## src/rtl/alu_share_arbiter.sv

```systemverilog
// Round-robin arbiter sharing one combinational ALU between EX (port 0) and branch/address unit (port 1).
// One-cycle grant-to-response latency; a full response register with rsp_ready=0 blocks all grants.
module alu_share_arbiter #(
    parameter int WIDTH     = 16,
    parameter int OPW       = 4,
    parameter int STATW     = 4,
    parameter bit FIRST_PRI = 1'b0
) (
    input  logic             clk,
    input  logic             rst,
    input  logic             req0,
    input  logic [OPW-1:0]   op0,
    input  logic [WIDTH-1:0] a0,
    input  logic [WIDTH-1:0] b0,
    output logic             gnt0,
    input  logic             req1,
    input  logic [OPW-1:0]   op1,
    input  logic [WIDTH-1:0] a1,
    input  logic [WIDTH-1:0] b1,
    output logic             gnt1,
    output logic [OPW-1:0]   alu_ctrl,
    output logic [WIDTH-1:0] alu_a,
    output logic [WIDTH-1:0] alu_b,
    input  logic [WIDTH-1:0] alu_out,
    input  logic [STATW-1:0] alu_stat,
    output logic             rsp_valid,
    output logic             rsp_id,
    output logic [WIDTH-1:0] rsp_data,
    output logic [STATW-1:0] rsp_stat,
    input  logic             rsp_ready
);

    typedef enum logic {EMPTY = 1'b0, FULL = 1'b1} rsp_state_e;

    rsp_state_e state_q, state_d;
    logic       pri_q;
    logic       sel_q;
    logic       sel;
    logic       can_issue;
    logic       any_gnt;

    always_ff @(posedge clk) begin
        if (rst) begin
            state_q <= EMPTY;
        end else begin
            state_q <= state_d;
        end
    end

    always_comb begin
        state_d = state_q;
        case (state_q)
            EMPTY: if (any_gnt) state_d = FULL;
            FULL:  if (rsp_ready && !any_gnt) state_d = EMPTY;
        endcase
    end

    // A held result can be consumed and replaced in the same cycle.
    always_comb begin
        rsp_valid = (state_q == FULL);
        can_issue = (state_q == EMPTY) || rsp_ready;
    end

    always_comb begin
        gnt0 = 1'b0;
        gnt1 = 1'b0;
        if (!rst && can_issue) begin
            if (req0 && (!req1 || !pri_q)) begin
                gnt0 = 1'b1;
            end else if (req1) begin
                gnt1 = 1'b1;
            end
        end
    end

    assign any_gnt = gnt0 | gnt1;

    // Without a grant the ALU keeps looking at the last winner's port.
    assign sel      = gnt1 | (sel_q & ~gnt0);
    assign alu_ctrl = sel ? op1 : op0;
    assign alu_a    = sel ? a1  : a0;
    assign alu_b    = sel ? b1  : b0;

    always_ff @(posedge clk) begin
        if (rst) begin
            pri_q    <= FIRST_PRI;
            sel_q    <= 1'b0;
            rsp_id   <= 1'b0;
            rsp_data <= '0;
            rsp_stat <= '0;
        end else begin
            sel_q <= sel;
            if (any_gnt) begin
                pri_q    <= ~gnt1;
                rsp_id   <= gnt1;
                rsp_data <= alu_out;
                rsp_stat <= alu_stat;
            end
        end
    end

endmodule
```

## config.mk

```make
export PLATFORM = asap7
export DESIGN_NAME = alu_share_arbiter
export DESIGN_NICKNAME = d
export VERILOG_FILES = /design/src/rtl/alu_share_arbiter.sv
export SDC_FILE = /design/constraint.sdc
export NUM_CORES = 1
export LEC_CHECK = 0
export BUFFER_PORTS_ARGS = -buffer_cell BUFx4_ASAP7_75t_R
export CORE_UTILIZATION = 40
export CORNER = WC
export DETAILED_ROUTE_END_ITERATION = 10
export GPL_TIMING_DRIVEN = 0
export HOLD_SLACK_MARGIN = 12.0
export PLACE_DENSITY_LB_ADDON = 0.15
export REMOVE_ABC_BUFFERS = 1
export SLEW_MARGIN = 20
export SYNTH_ARGS = -nofsm -noshare
export SYNTH_HDL_FRONTEND = slang
export SYNTH_SLANG_ARGS = --single-unit
```

## constraint.sdc

```tcl
# times in ps, capacitances in fF
create_clock -name clk -period 680 [get_ports clk]
set_input_delay 34 -clock clk [delete_from_list [all_inputs] [get_ports clk]]
set_output_delay 34 -clock clk [all_outputs]
set_load 2 [all_outputs]
```

* Yosys cells after proc, flatten, opt, wreduce, memory -nomap -nowiden *
Index checks and enable logic that the tools add are counted.
W data, S select, Z words.

word-level totals
  register bits = 24
  input port bits = 97
  output and inout bits = 60

cells by class
  mux-type cells = 11
  reduce and logical (&&, ||, !) cells = 9
  bitwise gates (word level) = 6

operators with widths
  kind                 count
  $mux W16             2
  $mux W1              7
  $logic_not A1 Y1     4
  $mux W4              1
  $logic_and A1 B1 Y1  3
  $not A1 Y1           3
  $logic_or A1 B1 Y1   2
  $or A1 B1 Y1         2
  $pmux W1 S2          1
  $and A1 B1 Y1        1

* Longest topological paths before layout *
Gate-level depths: netlist of the first run.

  depth after elaboration = 10
  depth in mapped cells = 7
  depth with buffers taken out = 4

* Worst setup path before layout of the first run *
No wires, ideal clock.

  path kind = register to output
  from = register state_q (netlist: rsp_valid)
  to = output alu_b[10]
  required time = 646.0 ps
  stages on the path, launching flop included = 7
  path slack = 294.2 ps
  buffers on the path = 2
  arrival = 351.8 ps
  path through = DFFHQNx1 -> OA21x2 -> OA211x2 -> BUFx6f -> BUFx12f -> OA21x2 -> AO21x1

between the ends
  word-level cells in the longest chain between the ends = 8
  elaborated cells on any way between the ends = 9

RTL lines
  item                      line  RTL
  start: declaration        35    rsp_state_e state_q, state_d;
  start signal: assignment  46    state_q <= state_d;
  $not A1 Y1                --
  $logic_or A1 B1 Y1        61    can_issue = (state_q == EMPTY) || rsp_ready;
  $logic_and A1 B1 Y1       67    if (!rst && can_issue) begin
  $mux W1                   67
  via gnt0                  15    output logic gnt0,
  $not A1 Y1                79    assign sel = gnt1 | (sel_q & ~gnt0);
  $and A1 B1 Y1             79
  $or A1 B1 Y1              79
  $mux W16                  82    assign alu_b = sel ? b1 : b0;
  end: declaration          23    output logic [WIDTH-1:0] alu_b,

The timed path passes the listed nets, and every way through them passes these cells.

* Final worst setup path of the first run *
  from = register state_q (netlist: rsp_valid)
  to = output alu_b[14]

between the ends
  word-level cells in the longest chain between the ends = 8
  elaborated cells on any way between the ends = 9

RTL lines
  item                   line
  $not A1 Y1 *           --
  $logic_or A1 B1 Y1 *   61
  $logic_and A1 B1 Y1 *  67
  $mux W1                67
  $not A1 Y1             79
  $and A1 B1 Y1          79
  $or A1 B1 Y1 *         79
  $mux W16 *             82

Every way passes the cells marked *; elsewhere a longest branch is shown, timed or not.

==> summary.txt, run 1 <==
Status
  – Run status: complete, no violations

Floorplan
  – Die X: 9.72 um
  – Area of the die: 94.4 sq um
  – Die Y: 9.72 um
  – Io pins: 157
  – Rows: 28
  – Initial core utilization: 41.1%
  – Core outline area: 58.0 sq um

Synthesis
  – Syn Std Cell Area: 23.8 sq um
  – Top-count cell post-synth: OA21x2
  – Top cell type by total area after synthesis: DFFHQNx1
  – Commonest cells in the netlist: OA21x2 (39), AO21x1 (38), BUFx2 (33)
  – Sequential share of the synthesized area: 29.4%
  – Avg Synthesized Cell Area: 0.111 sq um
  – Synth top area cells: DFFHQNx1 (29%), OA21x2 (17%), AO21x1 (14%)
  – Synth top area share: 29.4%
  – Synth Flop Type: DFFHQNx1
  – Ys async rst share: 0%
  – Yosys cell types: 17
  – Synthesized flop and latch total: 24
  – YS warnings: 1
  – Synth Instances: roughly 220

Run
  – Max-cap viol count: 0

Worst setup path
  – Arrival time worst endpoint: 617 ps
  – CP required: ~650 ps
  – Crit Path Class: reg -> out
  – WP buf/inv: 1
  – Crit-path cells: OA21x2 > OA211x2 > NOR2x2 > AO21x1 > BUFx4
  – CP startpoint kind: flop
  – Worst path max stage delay: 146 ps
  – FF-to-FF setup slack: between 150 and 200 ps
  – Crit-path slowest cell: NOR2x2
  – Crit path max-delay family: compound AO/OA/AOI/OAI gates
  – Critical path fanouts, max: 40
  – Crit end category: output port

Placed design
  – Placed Area: 38.5 sq um
  – Gpl congestion: 0.555
  – IO buf count: 156
  – HPWL after DPL: ~590 um

Routing
  – Post-route DRC: 0
  – Initial drt markers: 47
  – Routed Antenna Nets: 0
  – Routed wire length per instance: roughly 1.8 um
  – First-pass DRT Iterations: 2
  – Routed vias: 2451
  – Number of vias per cell: a little under 6
  – DRT Wirelength: 751 um

Timing
  – Clk_skew: ~6.5 ps
  – # setup viols final: 0
  – Slew of the pin with the lowest slew margin: 229 ps
  – RSZ-0062 raised after global routing: no
  – Fin. Hold Viols: 0
  – Period Utilization, post-route: 95.8%
  – Post-layout min period: 651 ps
  – Max-slew violations: 0
  – Slew HR: 28.4%
  – Setup TNS: 0 ps
  – Min Hold Slack: roughly 14 ps
  – Achievable Freq: 1540 MHz

CTS
  – Setup Buffers After CTS: 0
  – Clock slew at reported path FFs: 60 ps
  – CTS Buffer Depth: 2
  – Clock Tree Root: BUFx2
  – Worst skew pair latency: 72 ps
  – CTS sink cnt: 24
  – CTS resizes: 0
  – H-Tree Level Count: 1
  – Clock buffer count from CTS: 3
  – CTS tree: built

Cells and area
  – Multi-input combinational cell area: between 10 and 15 sq um
  – Post-layout util: 70.2%
  – FILL cells: 307
  – Design area: 40.7 sq um
  – Final #Nets: 461
  – Register Area: 7.00 sq um
  – Antenna diodes: 0
  – Share of layout cells above drive strength 1: between 60% and 70%
  – P&R area growth vs syn: 70.7%

Power
  – Cell Pwr Density: approximately 2700 nW/um^2
  – LEAKAGE: 0.549 uW
  – Peak supply drop: between 800 and 900 uV

Global route
  – Wire length of the first global-routing pass: between 1000 and 1500 um
  – GRT Total Usage: 9.22%
  – Largest net degree at the start of global routing: 41
  – Vias in the first global route: 2417
  – Total gr overflow: 0

Worst hold path
  – Worst min path class: in -> reg
-- final timing paths --
kind	startpoint	to	cells after the start
max	rsp_valid	alu_b[14]	5
min	req0	rsp_id	3
max reg2reg	rsp_valid	sel_q	4
min reg2reg	rsp_id	rsp_id	2
-- cell type report --
cell class	instances	share of cell area (%)
clock buffer	4	0.824
timing repair buffer	183	44.5
tap	56	4.01
multi-input combinational	126	30.6
inverter	26	2.87
sequential	24	17.2
-- registers in the layout (all words and copies together), names as in the netlist --
signal	flops
rsp_valid	1
rsp_stat	4
rsp_id	1
pri_q	1
rsp_data	16
sel_q	1
-- per-stage QoR --
step | setup WS, ps | power, uW | std cells
floorplan | 208 | 66.5 | 176
global placement | 60.1 | 95.7 | 388
detailed placement | 63.4 | 96.0 | 390
CTS | 29.7 | 112 | 415
global route | 5.85 | 115 | 419
finish | 28.9 | 112 | 419
-- cell usage in the layout, fill, tap and decap left out --
master / count
BUFx4: 156
OA21x2: 39
AO21x1: 38
BUFx2: 28
INVx1: 25
DFFHQNx1: 24
OA211x2: 21
NAND2x1: 20
NOR2x1: 3
OAI21x1: 1
AOI211x1: 1
INVx3: 1
NOR2x2: 1
AO221x2: 1
AND2x2: 1
BUFx4f: 1
BUFx6f: 1
BUFx10: 1
-- layer usage --
metal	up-vias	track usage, %	wire (um)
M7	-	0	0
M6	0	0	0
M5	0	4.97	74
M4	92	3.84	70
M3	200	18.0	343
M2	1159	18.3	263
M1	1000	-	-
-- logic make-up after synthesis --
| logic type | Yosys count | synth area share (%) |
|---|---|---|
| AO/OA/AOI/OAI | 101 | 42.8 |
| buffers and inverters | 65 | 18.4 |
| AND/OR/NAND/NOR | 25 | 9.42 |
| flip-flops | 24 | 29.4 |
-- worst register-to-register path: stages, from the launching register on --
cell	delay, ps
DFFHQNx1	115
OA21x2	47
OA211x2	127
NOR2x2	147
AND2x2	67
-- report_power, final --
group	internal, uW	switching, uW
Clock	5.65	9.44
Combinational	36.8	21.2
Sequential	36.1	1.92
Total	78.5	32.6
-- timing repair --
item,4_1_cts,5_1_grt
hold endpoints to repair,19,4
setup endpoints to repair,0,0
hold buffers,21,4
Power figures use the tool's default switching activity.
==> run 2, diff against run 1 <==
--- a/config.mk
+++ b/config.mk
@@ -6,7 +6,9 @@
 export NUM_CORES = 1
 export LEC_CHECK = 0
 export BUFFER_PORTS_ARGS = -buffer_cell BUFx4_ASAP7_75t_R
-export CORE_UTILIZATION = 40
+export CELL_PAD_IN_SITES_DETAIL_PLACEMENT = 1
+export CELL_PAD_IN_SITES_GLOBAL_PLACEMENT = 2
+export CORE_UTILIZATION = 22
 export CORNER = WC
 export DETAILED_ROUTE_END_ITERATION = 10
 export GPL_TIMING_DRIVEN = 0
==> summary.txt, run 2 (synthesis results as in run 1) <==
Timing
  – Clk_skew: 9.88 ps (+3.41 ps)
  – Min Hold Slack: 23.6 ps (+9.22 ps)
  – Setup TNS: 0 ps (unchanged)
  – Post-layout min period: 630 ps (-21.0 ps)
  – Period Utilization, post-route: 92.7% (-3.1 points)
  – Slew of the pin with the lowest slew margin: 244 ps (+14.4 ps)
  – Achievable Freq: 1590 MHz (+3.3%)
  – Max-slew violations: 0 (unchanged)
  – Fin. Hold Viols: 0 (unchanged)
  – # setup viols final: 0 (unchanged)
  – Slew HR: 23.9% (-4.5 points)
  – RSZ-0062 raised after global routing: no

Placed design
  – Gpl congestion: 0.537 (-3.2%)
  – HPWL after DPL: 664 um (+13%)
  – Cell total after placement: 410 (+5.1%)
  – IO buf count: 156 (unchanged)

Routing
  – M2 WL: 345 um (+31%)
  – Post-route DRC: 0 (unchanged)
  – First-pass DRT Iterations: 4 (+2)
  – M3 wire length: 344 um (+0.29%)
  – Routed vias: 2516 (+2.7%)
  – DRT Wirelength: 865 um (+15%)
  – WL M4: 104 um (+49%)
  – Routed wire length per instance: 1.96 um (+9.4%)
  – Routed Antenna Nets: 0 (unchanged)
  – Number of vias per cell: 5.71 (-2.5%)
  – Initial drt markers: 52 (+11%)

Power
  – Cell Pwr Density: 2700 nW/um^2 (-1.7%)
  – LEAKAGE: 0.551 uW (+0.36%)
  – Total power draw: 112 uW (+0.17%)
  – Peak supply drop: 794 uV (-11%)

Global route
  – Largest net degree at the start of global routing: 41 (unchanged)
  – GRT Total Usage: 6.56% (-2.7 points)
  – Wire length of the first global-routing pass: 1290 um (+13%)
  – Vias in the first global route: 2466 (+2.0%)
  – Total gr overflow: 0 (unchanged)

Cells and area
  – Final #Nets: 463 (+0.43%)
  – Max FFs per register: 16 (unchanged)
  – Most common cell after layout, fill and taps aside: BUFx4
  – Multi-input combinational cell area: 12.6 sq um (+1.2%)
  – Top flop regs: rsp_data x16, rsp_stat x4
  – FILL cells: 714 (+130%)
  – Antenna diodes: 0 (unchanged)
  – P&R area growth vs syn: 73.9%
  – Share of layout cells above drive strength 1: 69.3% (+0.17 points)
  – Final cell count without fillers: 441 (+5.3%)
  – Most frequent cells in the layout: BUFx4 (156), OA21x2 (39), AO21x1 (38)
  – Register Area: 7.00 sq um (unchanged)
  – Biggest register: rsp_data

Worst hold path
  – Worst min path class: in -> reg

CTS
  – Clock buffer count from CTS: 3 (unchanged)
  – Setup Buffers After CTS: 0 (unchanged)
  – CTS tree: built
  – Worst skew pair latency: 76 ps (+4 ps)
  – Clock slew at reported path FFs: 71 ps (+11 ps)
  – H-Tree Level Count: 1 (unchanged)
  – Clock Tree Root: BUFx2
  – CTS sink cnt: 24 (unchanged)
  – CTS Buffer Depth: 2 (unchanged)

Worst setup path
  – Crit end category: output port
  – CP startpoint kind: flop
  – Crit Path Class: reg -> out
  – Arrival time worst endpoint: 596 ps (-21 ps)
  – Critical path fanouts, max: 41 (+2.5%)
  – CP required: 646 ps (about the same)

Run
  – Max-cap viol count: 0 (unchanged)

Floorplan
  – Core outline area: 106 sq um (+84%)
  – Die X: 12.4 um (+28%)
  – Initial core utilization: 22.4% (-19 points)
  – Io pins: 157 (unchanged)
  – Area of the die: 154 sq um (+63%)
  – Die Y: 12.4 um (+28%)
  – Rows: 38 (+36%)

Status
  – Run status: complete, no violations
[run 2: changes by cell type in the layout (fill, tap and decap cells not counted), sizes merged]
cell	before	now
INV	26	27
NOR2	4	5
[run 2: layout make-up]
cell class              instances  share of cell area, %
clock buffers                   3                  0.528
inverters                      26                   2.81
well taps                      76                   5.35
clock inverters                 1                  0.176
multi-input cells             127                   30.4
flip-flops and latches         24                   16.9
repair buffers                184                   43.8
[run 2: metrics by stage]
stage                     area [sq um]  util [%]  setup WS, ps
after floorplan                   20.6         -           208
after global placement            38.7      36.4          24.0
after detailed placement          39.1      36.8          37.0
after CTS                         41.3      38.8          5.83
after global routing              41.4      39.0          18.1
final                             41.4      39.0          49.9
[run 2: critical path, stage by stage (launching register included)]
cell,delay (ps)
DFFHQNx1,117
OA21x2,47
OA211x2,136
NOR2x2,110
AO21x1,53
BUFx4,44
[run 2: worst paths after layout]
path                  start        end  slack (ps)  depth (start not counted)
hold / removal    rsp_ready  rsp_valid          24                          4
setup reg to reg  rsp_valid      sel_q         197                          4
hold reg to reg      rsp_id     rsp_id          98                          2
setup / recovery  rsp_valid   alu_a[8]          50                          5
[run 2: power breakdown]
part           internal (uW)  switching, uW
Sequential              36.1           1.87
Clock                   4.12           10.5
Combinational           37.0           21.7
[run 2: repair_timing]
item,4_1_cts,5_1_grt
hold buffers,26,0
hold endpoints to repair,23,0
setup endpoints to repair,0,36
resized for setup,0,1
[run 2: metal layers]
| layer | track usage (%) | share of wire, % | vias to the layer above |
|---|---|---|---|
| M7 | 0 | 0 | - |
| M6 | 0 | 0 | 0 |
| M5 | 3.13 | 8.1 | 0 |
| M4 | 2.95 | 12 | 69 |
| M3 | 11.3 | 40 | 196 |
| M2 | 15.1 | 40 | 1246 |
| M1 | - | - | 1005 |
==> run 3, diff against run 2 <==
--- a/config.mk
+++ b/config.mk
@@ -11,10 +11,10 @@
 export CORE_UTILIZATION = 22
 export CORNER = WC
 export DETAILED_ROUTE_END_ITERATION = 10
-export GPL_TIMING_DRIVEN = 0
 export HOLD_SLACK_MARGIN = 12.0
 export PLACE_DENSITY_LB_ADDON = 0.15
 export REMOVE_ABC_BUFFERS = 1
+export SKIP_CTS_REPAIR_TIMING = 1
 export SLEW_MARGIN = 20
 export SYNTH_ARGS = -nofsm -noshare
 export SYNTH_HDL_FRONTEND = slang
==> constraint.sdc (replaced) <==
# times in ps, capacitances in fF
create_clock -name clk -period 740 [get_ports clk]
set_input_delay 37 -clock clk [delete_from_list [all_inputs] [get_ports clk]]
set_output_delay 37 -clock clk [all_outputs]
set_load 2 [all_outputs]
==> summary.txt, run 3 (synthesis results as in run 1) <==
Routing
  – Routed vias: 2440 (-3.0%)
  – DRT Wirelength: 868 um (+0.35%)
  – Initial drt markers: 28 (-46%)
  – M3 wire length: 334 um (-2.9%)
  – Number of vias per cell: 5.53 (-3.0%)
  – First-pass DRT Iterations: 3 (-1)
  – Top Metal Used: M5
  – Routed Antenna Nets: 0 (unchanged)
  – M2 WL: 358 um (+3.8%)
  – Post-route DRC: 0 (unchanged)
  – WL M4: 103 um (-0.96%)
  – Routed wire length per instance: 1.97 um (+0.35%)

CTS
  – H-Tree Level Count: 1 (unchanged)
  – Worst skew pair latency: 75 ps (about the same)
  – Clock Tree Root: BUFx2
  – Clock slew at reported path FFs: 67 ps (-4 ps)
  – Clock buffer count from CTS: 3 (unchanged)
  – CTS Buffer Depth: 2 (unchanged)
  – CTS tree: built
  – CTS sink cnt: 24 (unchanged)

Floorplan
  – Area of the die: 154 sq um (unchanged)
  – Die Y: 12.4 um (unchanged)
  – Io pins: 157 (unchanged)
  – Die X: 12.4 um (unchanged)
  – Initial core utilization: 22.4% (unchanged)
  – Core outline area: 106 sq um (unchanged)
  – Rows: 38 (unchanged)

Worst hold path
  – Worst min path class: in -> reg
  – Hold endpoint: rsp_valid
  – Hold Crit Start: rsp_ready
  – Hold path cells: 4 (unchanged)

Worst setup path
  – Critical path fanouts, max: 37 (-9.8%)
  – Worst r2r src: rsp_valid
  – Crit Path Class: reg -> out
  – Crit-path cells: OAI21x1 > OA21x2 > NOR2x2 > AO21x1 > BUFx4
  – Arrival time worst endpoint: 608 ps (+12 ps)
  – CP required: 703 ps (+57 ps)
  – Crit-path slowest cell: NOR2x2
  – CP startpoint kind: flop
  – Worst path max stage delay: 138 ps (+2 ps)
  – Reg2reg end: sel_q
  – Worst reg2reg path depth: 4 (unchanged)
  – FF-to-FF setup slack: 245 ps (+48 ps)
  – Crit end category: output port

Timing
  – Max-slew violations: 0 (unchanged)
  – # setup viols final: 0 (unchanged)
  – Slew of the pin with the lowest slew margin: 208 ps (-35.8 ps)
  – Fin. Hold Viols: 0 (unchanged)
  – Period Utilization, post-route: 87.2%
  – Post-layout min period: between 600 and 700 ps
  – Slew HR: 35.1% (+11 points)
  – RSZ-0062 raised after global routing: no
  – Final WS setup: 94.8 ps (+44.9 ps)
  – Setup TNS: 0 ps (unchanged)
  – Clk_skew: 9.48 ps (-0.395 ps)
  – Achievable Freq: 1550 MHz

Global route
  – Vias in the first global route: 2345 (-4.9%)
  – GRT Total Usage: 6.32% (-0.23 points)
  – Wire length of the first global-routing pass: 1240 um (-3.9%)
  – Largest net degree at the start of global routing: 38 (-7.3%)
  – Total gr overflow: 0 (unchanged)

Power
  – Cell Pwr Density: 2500 nW/um^2 (-7.4%)
  – LEAKAGE: 0.547 uW (-0.82%)
  – Total power draw: 103 uW (-7.9%)
  – Peak supply drop: 614 uV (-23%)

Placed design
  – HPWL after DPL: 685 um (+3.2%)
  – Gpl congestion: 0.541 (+0.67%)
  – Place WS: 187 ps (+150 ps)
  – Placed Area: 39.0 sq um (-0.34%)
  – IO buf count: 156 (unchanged)

Status
  – Run status: complete, no violations

Cells and area
  – Top flop regs: rsp_data x16, rsp_stat x4
  – Final #Nets: 463 (unchanged)
  – Biggest register: rsp_data
  – Most common cell after layout, fill and taps aside: BUFx4
  – Post-layout util: 38.7% (-0.22 points)
  – Max FFs per register: 16 (unchanged)
  – Antenna diodes: 0 (unchanged)
  – Design area: 41.2 sq um (-0.56%)
  – P&R area growth vs syn: 72.9%
  – Most frequent cells in the layout: BUFx4 (156), OA21x2 (39), AO21x1 (38)
  – Share of layout cells above drive strength 1: 69.3% (unchanged)

Run
  – Max-cap viol count: 0 (unchanged)
[run 3: area by class of cell]
cell class / instances / area, sq um
Clock buffer: 4 / 0.335
Tap cell: 76 / 2.22
Timing Repair Buffer: 185 / 18.0
Fill cell: 705 / 65.2
Multi-Input combinational cell: 126 / 12.5
Sequential cell: 24 / 7.00
Inverter: 26 / 1.17
[run 3: worst max-delay path by stage]
stage,start,to,cells after the start
after CTS,rsp_valid,alu_b[3],5
after detailed placement,rsp_valid,alu_b[3],5
after floorplan,rsp_valid,alu_a[0],4
after global routing,rsp_valid,alu_b[3],5
after global placement,rsp_valid,alu_a[15],5
final,rsp_valid,alu_b[3],5
[run 3: critical path: cells and delay by family (launching register included)]
kind            cells  cell delay (ps)
compound gates      3              225
buf+inv             1               44
flops               1              118
simple gates        1              138
[run 3: metrics by stage]
step	cells	hold WS, ps
2_1_floorplan	176	31.9
3_3_place_gp	411	77.9
3_5_place_dp	411	77.2
4_1_cts	415	-19.7
5_1_grt	441	24.4
6_report	441	30.4
[run 3: routing by layer]
metal | track usage [%] | up-vias
M5 | 3.18 | 0
M3 | 10.5 | 188
M2 | 14.7 | 1173
M6 | 0 | 0
M4 | 3.00 | 75
M1 | - | 1004
M7 | 0 | -
[run 3: power breakdown]
part           total, uW  internal, uW  switching (uW)
logic               53.6          33.6            19.6
registers           35.0          33.2            1.74
clock network       14.4          5.19            9.23
total                103          71.9            30.5
